`config.mk`:
```
export PLATFORM = asap7
export DESIGN_NAME = zynet_weight_loader
export DESIGN_NICKNAME = d
export VERILOG_FILES = /design/src/rtl/zynet_weight_loader.sv
export SDC_FILE = /design/constraint.sdc
export NUM_CORES = 1
export LEC_CHECK = 0
export ABC_CLOCK_PERIOD_IN_PS = 310
export BUFFER_PORTS_ARGS = -buffer_cell BUFx2_ASAP7_75t_R
export CELL_PAD_IN_SITES_DETAIL_PLACEMENT = 0
export CELL_PAD_IN_SITES_GLOBAL_PLACEMENT = 2
export CORE_ASPECT_RATIO = 0.8
export CORE_MARGIN = 2
export CORE_UTILIZATION = 31
export CORNER = TC
export CTS_BUF_LIST = BUFx16f_ASAP7_75t_R
export DETAILED_ROUTE_END_ITERATION = 10
export PLACE_DENSITY = 0.8
export SYNTH_ARGS = -nofsm -noshare
export SYNTH_HDL_FRONTEND = slang
export SYNTH_SLANG_ARGS = --single-unit
```
`constraint.sdc`:
```
# times in ps, capacitances in fF
create_clock -name clk_i -period 310 [get_ports clk_i]
set_input_delay 31 -clock clk_i [delete_from_list [all_inputs] [get_ports clk_i]]
set_output_delay 31 -clock clk_i [all_outputs]
set_load 0.5 [all_outputs]
```
`src/rtl/zynet_weight_loader.sv`:
```
// Streams zyNet parameters into the layer RAMs as a flat {layer, ram, addr} write bus.
// Optional trailing checksum word: define ZYNET_LOADER_CHECKSUM_EN.
module zynet_weight_loader #(
  parameter int MEM_WORD_SIZE     = 21,
  parameter int LAYER_SELECT_BITS = 2,
  parameter int RAM_SELECT_BITS   = 8,
  parameter int RAM_ADDRESS_BITS  = 9,
  parameter int L0_RAMS  = 256,
  parameter int L0_DEPTH = 33,
  parameter int L1_RAMS  = 256,
  parameter int L1_DEPTH = 257,
  parameter int L2_RAMS  = 4,
  parameter int L2_DEPTH = 256,
  parameter int L3_RAMS  = 10,
  parameter int L3_DEPTH = 257
) (
  input  logic                     clk_i,
  input  logic                     reset_i,
  input  logic                     load_start_i,
  input  logic [MEM_WORD_SIZE-1:0] data_i,
  input  logic                     valid_i,
  output logic                     ready_o,
  output logic                     w_en_o,
  output logic [MEM_WORD_SIZE-1:0] w_data_o,
  output logic [LAYER_SELECT_BITS+RAM_SELECT_BITS+RAM_ADDRESS_BITS-1:0] w_addr_o,
  output logic                     busy_o,
  output logic                     done_o,
  output logic                     err_o
);

  localparam logic [1:0] S_IDLE  = 2'd0;
  localparam logic [1:0] S_LOAD  = 2'd1;
  localparam logic [1:0] S_CHECK = 2'd2;
  localparam logic [1:0] S_DONE  = 2'd3;

  logic [1:0]                   state;
  logic [LAYER_SELECT_BITS-1:0] layer;
  logic [RAM_SELECT_BITS-1:0]   ram;
  logic [RAM_ADDRESS_BITS-1:0]  addr;
  logic                         accept;
  logic                         ram_end;
  logic                         layer_end;
  logic                         last_word;

  function automatic logic [RAM_ADDRESS_BITS-1:0] last_addr(input logic [LAYER_SELECT_BITS-1:0] l);
    case (int'(l))
      0:       return RAM_ADDRESS_BITS'(L0_DEPTH - 1);
      1:       return RAM_ADDRESS_BITS'(L1_DEPTH - 1);
      2:       return RAM_ADDRESS_BITS'(L2_DEPTH - 1);
      default: return RAM_ADDRESS_BITS'(L3_DEPTH - 1);
    endcase
  endfunction

  function automatic logic [RAM_SELECT_BITS-1:0] last_ram(input logic [LAYER_SELECT_BITS-1:0] l);
    case (int'(l))
      0:       return RAM_SELECT_BITS'(L0_RAMS - 1);
      1:       return RAM_SELECT_BITS'(L1_RAMS - 1);
      2:       return RAM_SELECT_BITS'(L2_RAMS - 1);
      default: return RAM_SELECT_BITS'(L3_RAMS - 1);
    endcase
  endfunction

  assign ready_o   = (state == S_LOAD) || (state == S_CHECK);
  assign busy_o    = ready_o;
  assign done_o    = (state == S_DONE);
  assign accept    = valid_i && ready_o;
  assign ram_end   = (addr == last_addr(layer));
  assign layer_end = ram_end && (ram == last_ram(layer));
  assign last_word = layer_end && (layer == LAYER_SELECT_BITS'(3));

`ifdef ZYNET_LOADER_CHECKSUM_EN
  logic [MEM_WORD_SIZE-1:0] sum;
  logic                     err_q;
  assign err_o = err_q;
`else
  assign err_o = 1'b0;
`endif

  always_ff @(posedge clk_i) begin
    if (reset_i) begin
      state    <= S_IDLE;
      layer    <= '0;
      ram      <= '0;
      addr     <= '0;
      w_en_o   <= 1'b0;
      w_data_o <= '0;
      w_addr_o <= '0;
`ifdef ZYNET_LOADER_CHECKSUM_EN
      sum      <= '0;
      err_q    <= 1'b0;
`endif
    end else begin
      w_en_o <= 1'b0;
      case (state)
        S_IDLE: begin
          if (load_start_i) begin
            state <= S_LOAD;
            layer <= '0;
            ram   <= '0;
            addr  <= '0;
`ifdef ZYNET_LOADER_CHECKSUM_EN
            sum   <= '0;
            err_q <= 1'b0;
`endif
          end
        end
        // Accepted word is registered onto the write bus with its acceptance-time address.
        S_LOAD: begin
          if (accept) begin
            w_en_o   <= 1'b1;
            w_data_o <= data_i;
            w_addr_o <= {layer, ram, addr};
`ifdef ZYNET_LOADER_CHECKSUM_EN
            sum      <= sum + data_i;
`endif
            if (!ram_end) begin
              addr <= addr + RAM_ADDRESS_BITS'(1);
            end else begin
              addr <= '0;
              if (!layer_end) begin
                ram <= ram + RAM_SELECT_BITS'(1);
              end else begin
                ram   <= '0;
                layer <= layer + LAYER_SELECT_BITS'(1);
              end
            end
            if (last_word) begin
`ifdef ZYNET_LOADER_CHECKSUM_EN
              state <= S_CHECK;
`else
              state <= S_DONE;
`endif
            end
          end
        end
`ifdef ZYNET_LOADER_CHECKSUM_EN
        S_CHECK: begin
          if (accept) begin
            err_q <= (data_i != sum);
            state <= S_DONE;
          end
        end
`endif
        default: state <= S_IDLE;
      endcase
    end
  end

endmodule

```
==> out/results.md, run 1 <==
| Parameter | This run | Unit |
|:---|:---|:---|
| Run status | completed | - |
| Startpoint class of the critical path | flop | - |
| GRT overflow | 0 | - |
| Initial core utilization | 32.2 | % |
| Share of total power in sequential cells | 40.5 | % |
| Total wire length | 876 | um |
| Number of synthesized register bits | 62 | - |
| Pwr per Cell Area | 12200 | nW/um2 |
| Clock edge transition at the registers on the reported setup and hold paths | 10 | ps |
| Global-route usage over all layers | 4.57 | % |
| Fraction of power spent switching nets | 22.2 | % |
| Final worst-path setup slack | 18.0 | ps |
| Crit. Startpoint | addr[3]$_SDFFE_PP0P_ | - |
| Post-CTS repair timing setup buffer count | 0 | - |
| Area Overhead vs Synth | 26.1 | % |
| Switching component of the power | 0.000141 | W |
| Crit path DAT | 325 | ps |
| Global-route wire length before repair | 1410 | um |
| Endpoint of the worst setup timing path | ram[5]$_SDFFE_PP0P_ | - |
| Maximum clock frequency | 3.42 | GHz |
| Critical path class | reg2reg | - |
| Setup Skew | 5.34 | ps |
| Path class of the lowest-slack min-delay path | in2reg | - |
| Most numerous cell in the Yosys netlist | DFFHQNx1_ASAP7_75t_R | - |
| Clock tree root buffer cell | BUFx16f_ASAP7_75t_R | - |
| Total setup violations reported at the end of the flow | 0 | - |
| Actual transition at the worst max-transition pin | 105 | ps |
| Final-report hold violation count | 0 | - |
| Deepest clock path buffer count | 2 | - |
| Cell Area, Synth | 41.3 | um2 |
| Worst-Skew Late Latency | 48 | ps |
| Max-slew violation count | 0 | - |
| Count of non-filler cells in the finished layout | 485 | - |
| FF-to-FF Start | addr[3]$_SDFFE_PP0P_ | - |
| Proportion of layout cells with a drive suffix above 1 | 47.7 | % |
| DIE WIDTH | 16.9 | um |
| Die outline area | 242 | um2 |
| Total of buffers placed on input and output ports | 68 | - |
| Core Area | 128 | um2 |
| Post-place setup slack | 8.40 | ps |
| Power share of the clock group | 48.1 | % |
| VDD IR max | 0.00336 | V |
| Inserted Diodes | 0 | - |
| Synthesized area divided by synthesized cell count | 0.127 | um2 |
| Cell accounting for the most synthesized area | DFFHQNx1_ASAP7_75t_R | - |
| R2r setup slk | 18 | ps |
| Share of the synthesized area in the top cell type | 43.7 | % |
| Number of distinct library cell variants in the gate-level netlist after synthesis | 26 | - |
| P_leak | 51.5 | nW |
| Post-layout minimum cycle time | 292 | ps |
| Count of maximum capacitance violations | 0 | - |
| Die Y | 14.3 | um |
| Detailed-route wire length per cell | 1.81 | um |
| Worst r2r path cells | 7 | - |
| TritonCTS sink count | 62 | - |
| Biggest area contributors in the synthesized netlist | DFFHQNx1_ASAP7_75t_R, OA211x2_ASAP7_75t_R, OR2x2_ASAP7_75t_R | - |
| Type of destination of the critical path | flop | - |
| Number of cells produced by synthesis | 325 | - |
| Sum of negative setup slack | 0 | ps |
| Pin count of the biggest net entering global routing | 50 | - |
| Req. time, crit path | 343 | ps |
| Ranking of synthesized cells by instance count | DFFHQNx1_ASAP7_75t_R, INVx1_ASAP7_75t_R, OA211x2_ASAP7_75t_R, OR2x2_ASAP7_75t_R, NAND2x1_ASAP7_75t_R | - |
| Net count of the mapped netlist | 350 | - |
| # nets final | 431 | - |
| Cell-internal power | 0.000495 | W |
| Number of iterations in the first detailed-routing pass | 3 | - |
| First DRT Iteration DRCs | 81 | - |
| Gpl congestion | 0.516 | - |
| Post-route clock period utilization | 94.2 | % |
| Number of routed nets with antenna violations | 0 | - |
| Maximum net fanout on the critical path | 12 | - |
| Yosys warnings | 1 | - |
| IO Count | 70 | - |
| Total clock buffers created by CTS | 9 | - |
| Setup repair after global routing missed its margin | no | - |
| CTS H-Tree Depth | 3 | - |
| Post-route DRC violation count | 0 | - |
| Final HPWL DP | 659 | um |
| Number of rows created at floorplan | 37 | - |
| FF-to-FF End | ram[5]$_SDFFE_PP0P_ | - |
| Top FF cell, synth | DFFHQNx1_ASAP7_75t_R | - |
| Sequential-to-total area share from yosys stat | 43.7 | % |
| Clock tree from TritonCTS | built | - |
| Fraction of power consumed by combinational cells | 11.3 | % |
| Vias | 3003 | - |
| # placed instances | 469 | - |
| Async set-or-reset flop fraction in the synthesized netlist | 0 | % |
| Via count of the first global-routing pass | 2818 | - |
| Average via count per standard cell | 6.19 | - |
| Relative slew slack | 67.1 | % |
## power by group through the flow
| stage | clock [W] | combinational [W] | sequential, W |
|---|---|---|---|
| 6_report | 0.000306 | 0.0000722 | 0.000258 |
| 5_1_grt | 0.000320 | 0.0000773 | 0.000258 |
| 4_1_cts | 0.000311 | 0.0000733 | 0.000258 |
| 3_5_place_dp | 0 | 0.0000730 | 0.000263 |
| 3_3_place_gp | 0 | 0.0000728 | 0.000263 |
| 2_1_floorplan | 0 | 0.0000505 | 0.000263 |
## cell families (layout without fill, tap and decap cells)
| family | count (synthesis) | in the layout | synth area share, % |
|---|---|---|---|
| simple gates | 108 | 108 | 24.0 |
| buf+inv | 77 | 163 | 10.2 |
| compound gates | 73 | 73 | 20.4 |
| flops | 62 | 62 | 43.7 |
| xor+xnor | 4 | 4 | 1.55 |
| other cells | 1 | 1 | 0.106 |
## final cells by class
type	count	area, um2
Inverter	54	2.36
Timing Repair Buffer	93	7.26
Sequential cell	62	18.1
Clock buffer	9	2.89
Fill cell	686	76.3
Clock inverter	7	0.335
Tap cell	74	2.16
Tie cell	1	0.0437
Multi-Input combinational cell	185	19.0
## metrics by stage
step / hold slack (ps) / cell area (um2) / total power [W] / utilization (%)
floorplan: 25.7 / 41.3 / 0.000313 / -
CTS: 1.31 / 52.1 / 0.000643 / 40.6
global placement: 54.1 / 48.9 / 0.000336 / 38.1
detailed placement: 54.5 / 48.9 / 0.000336 / 38.1
global route: 0.897 / 52.1 / 0.000655 / 40.6
finish: 3.26 / 52.1 / 0.000637 / 40.6
## metal layers
layer / track usage, % / share of wire (%) / wire length (um)
M7: 0 / 0 / 0
M6: 0 / 0 / 0
M5: 3.12 / 9.0 / 79
M4: 2.00 / 7.1 / 62
M3: 7.84 / 43 / 378
M2: 9.75 / 41 / 355
## cells in the final DEF (no fill, tap or decap)
master                netlist  routed
BUFx16f_ASAP7_75t_R         0       9
OR5x1_ASAP7_75t_R           3       3
NAND2x1_ASAP7_75t_R        27      27
INVx1_ASAP7_75t_R          54      59
BUFx3_ASAP7_75t_R           2      23
NOR2x1_ASAP7_75t_R          4       4
AND5x1_ASAP7_75t_R          2       2
OA211x2_ASAP7_75t_R        46      46
AND3x1_ASAP7_75t_R          9       9
BUFx2_ASAP7_75t_R          19      68
AO21x1_ASAP7_75t_R          4       4
OA21x2_ASAP7_75t_R          7       7
AND4x1_ASAP7_75t_R          7       7
OR2x2_ASAP7_75t_R          28      28
AOI21x1_ASAP7_75t_R         4       4
TIELOx1_ASAP7_75t_R         1       1
INVx2_ASAP7_75t_R           0       2
OR4x1_ASAP7_75t_R           5       5
XNOR2x2_ASAP7_75t_R         1       1
OAI21x1_ASAP7_75t_R         9       9
XOR2x2_ASAP7_75t_R          3       3
OR3x1_ASAP7_75t_R          15      14
AND2x2_ASAP7_75t_R          6       6
NOR3x1_ASAP7_75t_R          2       2
BUFx6f_ASAP7_75t_R          2       2
AOI211x1_ASAP7_75t_R        2       2
OR3x2_ASAP7_75t_R           0       1
AOI22x1_ASAP7_75t_R         1       1
DFFHQNx1_ASAP7_75t_R       62      62
## state kept, by name, indices dropped and copies added, names as in the netlist
| name | flops |
|---|---|
| w_data_o | 21 |
| w_addr_o | 19 |
| addr | 9 |
| ram | 8 |
| layer | 2 |
| state | 2 |
| w_en_o | 1 |
## worst min path at each step
stage	startpoint	to	slack, ps	cells past startpoint
finish	reset_i	addr[0]$_SDFFE_PP0P_	3	2
global route	reset_i	ram[0]$_SDFFE_PP0P_	0.9	2
CTS	reset_i	ram[0]$_SDFFE_PP0P_	1	2
detailed placement	reset_i	ram[0]$_SDFFE_PP0P_	54	2
global placement	reset_i	ram[0]$_SDFFE_PP0P_	54	2
floorplan	reset_i	addr[0]$_SDFFE_PP0P_	26	1
## critical path, stage by stage, from the launching register on
cell and delay [ps]:
DFFHQNx1_ASAP7_75t_R 62, AND4x1_ASAP7_75t_R 35, AND4x1_ASAP7_75t_R 38, NOR3x1_ASAP7_75t_R 19, OR3x2_ASAP7_75t_R 49, BUFx6f_ASAP7_75t_R 30
OAI21x1_ASAP7_75t_R 14, OA211x2_ASAP7_75t_R 27
## what timing repair did
action	CTS	global route
hold buffers	0	0
endpoints found under the setup margin	0	1
resized for setup	0	1
(Power assumes the default switching activity.)
==> inputs of run 2 (changes only) <==
Settings changed: ABC_AREA from default to 1, CORE_UTILIZATION 31 to 32, PLACE_DENSITY 0.8 to 0.81.
==> run 2 against run 1 <==
  * Clock skew fell by 1.8 ps
  * Die area rose by 6.2%
  * Register-to-register slack improved by 2 ps
  * Sequential cell count did not move
  * Non-clock buffer count fell by 10
  * Clock power rose by 6%
  * Power rose by 5.9%
  * Cell count rose by 8.0%
  * Global-route usage rose by 0.27 points
  * Critical path depth rose by 2
  * Critical endpoint unchanged
  * Largest cell class unchanged
==> out/results.md, run 2 <==
| Parameter | This run | Unit | Delta |
|:---|:---|:---|:---|
| Run status | completed | - |  |
| Number of synthesized register bits | 62 | - | unchanged |
| Cell area after placement | 53.3 | um2 | +9.0% |
| Flip-flop count of the largest register, all copies and words added | 21 | - | unchanged |
| Final std cell area, no fill | 56.7 | um2 | +8.7% |
| Proportion of layout cells with a drive suffix above 1 | 48.4 | % | +0.74 points |
| Die Y | 14.8 | um | +3.0% |
| Worst r2r path cells | 9 | - | +2 |
| Number of gates resized after CTS | 0 | - | unchanged |
| Crit path DAT | 321 | ps | -4 ps |
| FF-to-FF End | ram[5]$_SDFFE_PP0P_ | - |  |
| Final HPWL DP | 763 | um | +16% |
| Number of distinct library cell variants in the gate-level netlist after synthesis | 34 | - | +31% |
| Ranking of synthesized cells by instance count | OA21x2_ASAP7_75t_R, INVx1_ASAP7_75t_R, DFFHQNx1_ASAP7_75t_R, NAND2x1_ASAP7_75t_R, NOR2x1_ASAP7_75t_R | - |  |
| Net count of the mapped netlist | 390 | - | +11% |
| Pin count of the biggest net entering global routing | 42 | - | -16% |
| First DRT Iteration DRCs | 41 | - | -49% |
| IO Count | 70 | - | unchanged |
| Setup Skew | 3.55 | ps | -1.79 ps |
| Final worst-path setup slack | 20.3 | ps | +2.35 ps |
| Number of fill cells | 698 | - | +1.7% |
| Post-route DRC violation count | 0 | - | unchanged |
| Total setup violations reported at the end of the flow | 0 | - | unchanged |
| Yosys warnings | 1 | - | unchanged |
| Via count of the first global-routing pass | 3017 | - | +7.1% |
| Number of rows created at floorplan | 39 | - | +5.4% |
| Crit. Startpoint | addr[4]$_SDFFE_PP0P_ | - |  |
| Registers with the most flip-flops | w_data_o (21), w_addr_o (19), addr (9) | - |  |
| Fraction of power consumed by combinational cells | 13.3 | % | +2.0 points |
| Post-CTS repair timing setup buffer count | 0 | - | unchanged |
| CTS Hold Buffers Added | 0 | - | unchanged |
| Gpl congestion | 0.562 | - | +8.9% |
| Share of the synthesized area in the top cell type | 39.1 | % | -4.7 points |
| Number of cells produced by synthesis | 365 | - | +12% |
| Post-place setup slack | 19.6 | ps | +11.2 ps |
| Sequential-to-total area share from yosys stat | 39.1 | % | -4.7 points |
| Async set-or-reset flop fraction in the synthesized netlist | 0 | % | unchanged |
| Number of iterations in the first detailed-routing pass | 2 | - | -1 |
| Inserted Diodes | 0 | - | unchanged |
| Die outline area | 257 | um2 | +6.2% |
| TritonCTS sink count | 62 | - | unchanged |
| CTS H-Tree Depth | 3 | - | unchanged |
| Startpoint class of the critical path | flop | - |  |
| Top FF cell, synth | DFFHQNx1_ASAP7_75t_R | - |  |
| Relative slew slack | 68.2 | % | +1.0 points |
| Clock tree root buffer cell | BUFx16f_ASAP7_75t_R | - |  |
| Detailed-route wire length per cell | 1.93 | um | +6.6% |
| Final-report hold violation count | 0 | - | unchanged |
| R2r setup slk | 20 | ps | +2 ps |
| Top reg by flops | w_data_o | - |  |
| Maximum net fanout on the critical path | 7 | - | -5 |
| # nets final | 466 | - | +8.1% |
| Global-route wire length before repair | 1590 | um | +12% |
| Average via count per standard cell | 6.09 | - | -1.6% |
| Deepest clock path buffer count | 2 | - | unchanged |
| Core Area | 140 | um2 | +9.4% |
| Worst hold slack across all endpoints | 7.20 | ps | +3.94 ps |
| Cell-internal power | 0.000509 | W | +2.7% |
| Cell-by-cell trace of the critical path | INVx4 > NOR2x1 > OAI21x1 > NAND2x1 > AOI21x1 > OAI21x1 > BUFx3 > NAND2x1 > AOI21x1 | - |  |
| Total of buffers placed on input and output ports | 68 | - | unchanged |
| Max-slew violation count | 0 | - | unchanged |
| Share of total power in sequential cells | 38.9 | % | -1.6 points |
| Clock edge transition at the registers on the reported setup and hold paths | 10 | ps | about the same |
| Most numerous cell in the Yosys netlist | OA21x2_ASAP7_75t_R | - |  |
| Clock tree from TritonCTS | built | - |  |
| Sum of negative setup slack | 0 | ps | unchanged |
| Total wire length | 1010 | um | +15% |
| Total clock buffers created by CTS | 9 | - | unchanged |
| Maximum clock frequency | 3.45 | GHz | +0.81% |
| Highest-count cells in the layout ignoring fill and taps | OA21x2_ASAP7_75t_R, BUFx2_ASAP7_75t_R, INVx1_ASAP7_75t_R | - |  |
| Fraction of power spent switching nets | 24.6 | % | +2.4 points |
| Worst-Skew Late Latency | 47 | ps | about the same |
| Initial core utilization | 32.9 | % | +0.74 points |
| Critical path class | reg2reg | - |  |
| Post-route clock period utilization | 93.4 | % | -0.76 points |
| FF-to-FF Start | addr[4]$_SDFFE_PP0P_ | - |  |
| Number of routed nets with antenna violations | 0 | - | unchanged |
| Path class of the lowest-slack min-delay path | in2reg | - |  |
| Vias | 3193 | - | +6.3% |
| Synthesized area divided by synthesized cell count | 0.127 | um2 | -0.34% |
| Type of destination of the critical path | flop | - |  |
| GRT overflow | 0 | - | unchanged |
| Actual transition at the worst max-transition pin | 102 | ps | -3.34 ps |
| Area Overhead vs Synth | 22.5 | % |  |
| Post-layout minimum cycle time | 290 | ps | -2.35 ps |
| Switching component of the power | 0.000166 | W | +17% |
| Critical path's largest stage delay | 84 | ps | +22 ps |
| Biggest area contributors in the synthesized netlist | DFFHQNx1_ASAP7_75t_R, OA21x2_ASAP7_75t_R, INVx1_ASAP7_75t_R | - |  |
| Global-route usage over all layers | 4.84 | % | +0.27 points |
| Pwr per Cell Area | 11900 | nW/um2 | -2.6% |
| Power share of the clock group | 47.9 | % | -0.2 points |
| P_leak | 55.5 | nW | +7.8% |
| Cell accounting for the most synthesized area | DFFHQNx1_ASAP7_75t_R | - |  |
| Cell Area, Synth | 46.3 | um2 | +12% |
| Most frequent standard cell in the layout excluding fill and tap cells | OA21x2_ASAP7_75t_R | - |  |
| Library cell contributing the largest single delay on the critical path | DFFHQNx1_ASAP7_75t_R | - |  |
| Count of maximum capacitance violations | 0 | - | unchanged |
| DIE WIDTH | 17.4 | um | +3.1% |
| Setup repair after global routing missed its margin | no | - |  |
| Req. time, crit path | 341 | ps | about the same |
| Post-layout total power | 0.000674 | W | +5.9% |
| VDD IR max | 0.00412 | V | +22% |
| Endpoint of the worst setup timing path | ram[5]$_SDFFE_PP0P_ | - |  |
run 2: how the worst min path moves through the flow:
stage                               endpoint  cells past startpoint  slack, ps      start
floorplan                  w_en_o$_SDFF_PP0_                      1         34    valid_i
global placement           w_en_o$_SDFF_PP0_                      2         56    valid_i
detailed placement         w_en_o$_SDFF_PP0_                      2         56    valid_i
CTS                        w_en_o$_SDFF_PP0_                      2          5    valid_i
global route        w_data_o[9]$_SDFFE_PP0P_                      2          7  data_i[9]
finish                     w_en_o$_SDFF_PP0_                      2          7    valid_i
run 2: cells by family (layout without fill, tap and decap cells):
| kind of cell | count (synthesis) | count (layout) | synth area share (%) |
|---|---|---|---|
| AOI/OAI and AO/OA | 121 | 121 | 27.5 |
| buffers and inverters | 87 | 168 | 10.4 |
| and+or+nand+nor | 82 | 82 | 18.7 |
| DFF | 62 | 62 | 39.1 |
| xor gates and xnor gates | 12 | 12 | 4.16 |
| other | 1 | 1 | 0.0945 |
run 2: final cells by class:
| type | instances | area (um2) | area share, % |
|---|---|---|---|
| multi-input cells | 215 | 23.3 | 41.1 |
| flip-flops and latches | 62 | 18.1 | 31.9 |
| repair buffers | 83 | 6.33 | 11.2 |
| inverters | 69 | 3.25 | 5.74 |
| clock buffers | 9 | 2.89 | 5.09 |
| well taps | 78 | 2.27 | 4.01 |
| clock inverters | 7 | 0.510 | 0.900 |
| tie cells | 1 | 0.0437 | 0.0772 |
run 2: power by group through the flow:
stage	logic (W)	clock network, W	registers, W
2_1_floorplan	0.0000643	0	0.000268
3_3_place_gp	0.0000904	0	0.000267
3_5_place_dp	0.0000904	0	0.000267
4_1_cts	0.0000909	0.000327	0.000262
5_1_grt	0.0000950	0.000335	0.000262
6_report	0.0000895	0.000323	0.000262
run 2: stage by stage:
step / utilization (%) / cells
3_5_place_dp: 37.9 / 508
6_report: 40.4 / 524
2_1_floorplan: - / 365
3_3_place_gp: 37.9 / 508
4_1_cts: 40.4 / 524
5_1_grt: 40.4 / 524
run 2: per-layer routing:
layer | wire, um | track usage [%]
M2 | 491 | 12.5
M3 | 412 | 8.14
M4 | 80 | 1.82
M5 | 25 | 1.32
M6 | 0 | 0
M7 | 0 | 0
run 2: worst max-delay path: cells and delay by family, from the launching register on:
family / cells / cell delay (ps)
AOI/OAI and AO/OA: 4 / 87
buffers and inverters: 2 / 55
DFF: 1 / 84
and+or+nand+nor: 3 / 47
==> inputs of run 3 (changes only) <==
Settings changed: BUFFER_PORTS_ARGS -buffer_cell BUFx2_ASAP7_75t_R to default, CORE_UTILIZATION 32 to 36, DONT_BUFFER_PORTS from default to 1.
==> run 3 against run 2 <==
  * Cell count is 9.7% lower
  * Register-to-register slack about the same
  * Highest routed layer unchanged
  * Combinational power shrank 12%
  * Core utilization up 3.1 points
  * Clock-buffer cell count stayed put
  * Via count is 3.0% lower
  * Global-route usage is 0.19 points higher
  * Critical endpoint is now ram[0]$_SDFFE_PP0P_
  * Final area decreased by 6.2%
  * Power fell by 3.9%
  * Clock skew increased by 0.17 ps
  * Non-clock buffer count down 43
==> out/results.md, run 3 (synthesized netlist as in run 2, its figures left out) <==
| Parameter | This run | Unit | Delta |
|:---|:---|:---|:---|
| VDD IR max | 0.00315 | V | -23% |
| Crit path DAT | 329 | ps | +8 ps |
| Top reg by flops | w_data_o | - |  |
| CTS H-Tree Depth | 3 | - | unchanged |
| Average via count per standard cell | 6.55 | - | +7.4% |
| Actual transition at the worst max-transition pin | 99.3 | ps | -2.49 ps |
| Maximum clock frequency | 3.46 | GHz | +0.27% |
| Startpoint class of the critical path | flop | - |  |
| Post-route DRC violation count | 0 | - | unchanged |
| DIE WIDTH | 16.7 | um | -4.4% |
| GRT overflow | 0 | - | unchanged |
| Number of iterations in the first detailed-routing pass | 2 | - | unchanged |
| Maximum net fanout on the critical path | 13 | - | +6 |
| Req. time, crit path | 350 | ps | +9 ps |
| Setup Skew | 3.72 | ps | +0.174 ps |
| Core Area | 122 | um2 | -13% |
| Die outline area | 236 | um2 | -8.4% |
| Cell area after placement | 48.2 | um2 | -9.5% |
| Highest-count cells in the layout ignoring fill and taps | OA21x2_ASAP7_75t_R, INVx1_ASAP7_75t_R, DFFHQNx1_ASAP7_75t_R | - |  |
| Number of gates resized after CTS | 0 | - | unchanged |
| Worst-Skew Late Latency | 48 | ps | about the same |
| Library cell contributing the largest single delay on the critical path | DFFHQNx1_ASAP7_75t_R | - |  |
| Most frequent standard cell in the layout excluding fill and tap cells | OA21x2_ASAP7_75t_R | - |  |
| Die Y | 14.1 | um | -4.2% |
| Vias | 3096 | - | -3.0% |
| Setup repair after global routing missed its margin | no | - |  |
| Global-route usage over all layers | 5.04 | % | +0.19 points |
| TritonCTS sink count | 62 | - | unchanged |
| Clock tree root buffer cell | BUFx16f_ASAP7_75t_R | - |  |
| Type of destination of the critical path | flop | - |  |
| Post-route clock period utilization | 93.2 | % | -0.25 points |
| Relative slew slack | 69.0 | % | +0.78 points |
| Gpl congestion | 0.529 | - | -5.9% |
| Flip-flop count of the largest register, all copies and words added | 21 | - | unchanged |
| Sum of negative setup slack | 0 | ps | unchanged |
| Cell-by-cell trace of the critical path | INVx2 > AND3x4 > NOR2x2 > BUFx3 > AOI21x1 > OA21x2 > NOR2x1 | - |  |
| Total of buffers placed on input and output ports | 0 | - | -100% |
| Kind of cell with the highest combined delay on the critical path | compound AO/OA/AOI/OAI gates | - |  |
| Pwr per Cell Area | 12200 | nW/um2 | +2.5% |
| CTS Hold Buffers Added | 24 | - | +24 |
| # placed instances | 435 | - | -14% |
| Post-CTS repair timing setup buffer count | 0 | - | unchanged |
| Deepest clock path buffer count | 2 | - | unchanged |
| Registers with the most flip-flops | w_data_o (21), w_addr_o (19), addr (9) | - |  |
| Max-slew violation count | 0 | - | unchanged |
| IO Count | 70 | - | unchanged |
| First DRT Iteration DRCs | 91 | - | +120% |
| Clock tree from TritonCTS | built | - |  |
| Post-layout total power | 0.000648 | W | -3.9% |
| Area Overhead vs Synth | 14.9 | % |  |
| Total setup violations reported at the end of the flow | 0 | - | unchanged |
| Global-route wire length before repair | 1490 | um | -6.1% |
| # nets final | 423 | - | -9.2% |
| Final-report hold violation count | 0 | - | unchanged |
| Number of buffer and inverter instances along the worst setup path | 2 | - | unchanged |
| Initial core utilization | 37.8 | % | +4.9 points |
| Clock edge transition at the registers on the reported setup and hold paths | 10 | ps | about the same |
| Proportion of layout cells with a drive suffix above 1 | 42.6 | % | -5.8 points |
| Total wire length | 953 | um | -5.6% |
| Via count of the first global-routing pass | 2899 | - | -3.9% |
| Final std cell area, no fill | 53.2 | um2 | -6.2% |
| Detailed-route wire length per cell | 2.01 | um | +4.6% |
| Pin count of the biggest net entering global routing | 31 | - | -26% |
| P_leak | 50.6 | nW | -9.0% |
| Inserted Diodes | 0 | - | unchanged |
| Final HPWL DP | 717 | um | -6.0% |
| Count of maximum capacitance violations | 0 | - | unchanged |
| Critical path class | reg2reg | - |  |
| Post-layout minimum cycle time | 289 | ps | -0.773 ps |
| Path class of the lowest-slack min-delay path | in2reg | - |  |
| Number of routed nets with antenna violations | 0 | - | unchanged |
| Total clock buffers created by CTS | 9 | - | unchanged |
| Count of non-filler cells in the finished layout | 473 | - | -9.7% |
| Run status | completed | - |  |
| Number of rows created at floorplan | 36 | - | -7.7% |
| Critical path's largest stage delay | 68 | ps | -16 ps |
-- run 3: layer usage --
metal | up-vias | wire length (um) | part of all wire (%) | track usage, %
M7 | - | 0 | 0 | 0
M6 | 0 | 0 | 0 | 0
M5 | 0 | 47 | 4.9 | 2.00
M4 | 53 | 82 | 8.6 | 2.89
M3 | 140 | 417 | 44 | 8.99
M2 | 1679 | 406 | 43 | 10.9
M1 | 1224 | - | - | -
-- run 3: where the power goes --
part           internal [W]  switching, W  leakage (nW)  total [W]
logic             0.0000374     0.0000411          32.0  0.0000786
registers          0.000257    0.00000590          13.8   0.000263
clock network      0.000202      0.000105          4.83   0.000307
-- run 3: worst paths after layout --
path,depth (start not counted),from,to,slack [ps]
worst max-delay path,7,state[0]$_SDFFE_PP0P_,ram[0]$_SDFFE_PP0P_,21
worst max register to register,7,state[0]$_SDFFE_PP0P_,ram[0]$_SDFFE_PP0P_,21
worst min-delay path,2,data_i[0],w_data_o[0]$_SDFFE_PP0P_,9
worst min register to register,1,ram[7]$_SDFFE_PP0P_,ram[7]$_SDFFE_PP0P_,62
-- run 3: cell type report --
cell class                 instances  area (um2)
clock buffer                       9        2.89
clock inverter                     5       0.277
fill                             620        69.1
inverter                          69        3.25
multi-input combinational        215        23.3
sequential                        62        18.1
tap                               72        2.10
tie                                1      0.0437
timing repair buffer              40        3.21
-- run 3: metrics by stage --
stage                     hold WS (ps)  utilization [%]  setup slack, ps
after global routing              6.32             43.5             14.7
after global placement            27.9             39.4             28.2
final                             8.87             43.5             21.1
after CTS                         6.07             43.5             21.4
after detailed placement          28.0             39.4             23.5
after floorplan                   33.6                -             29.6
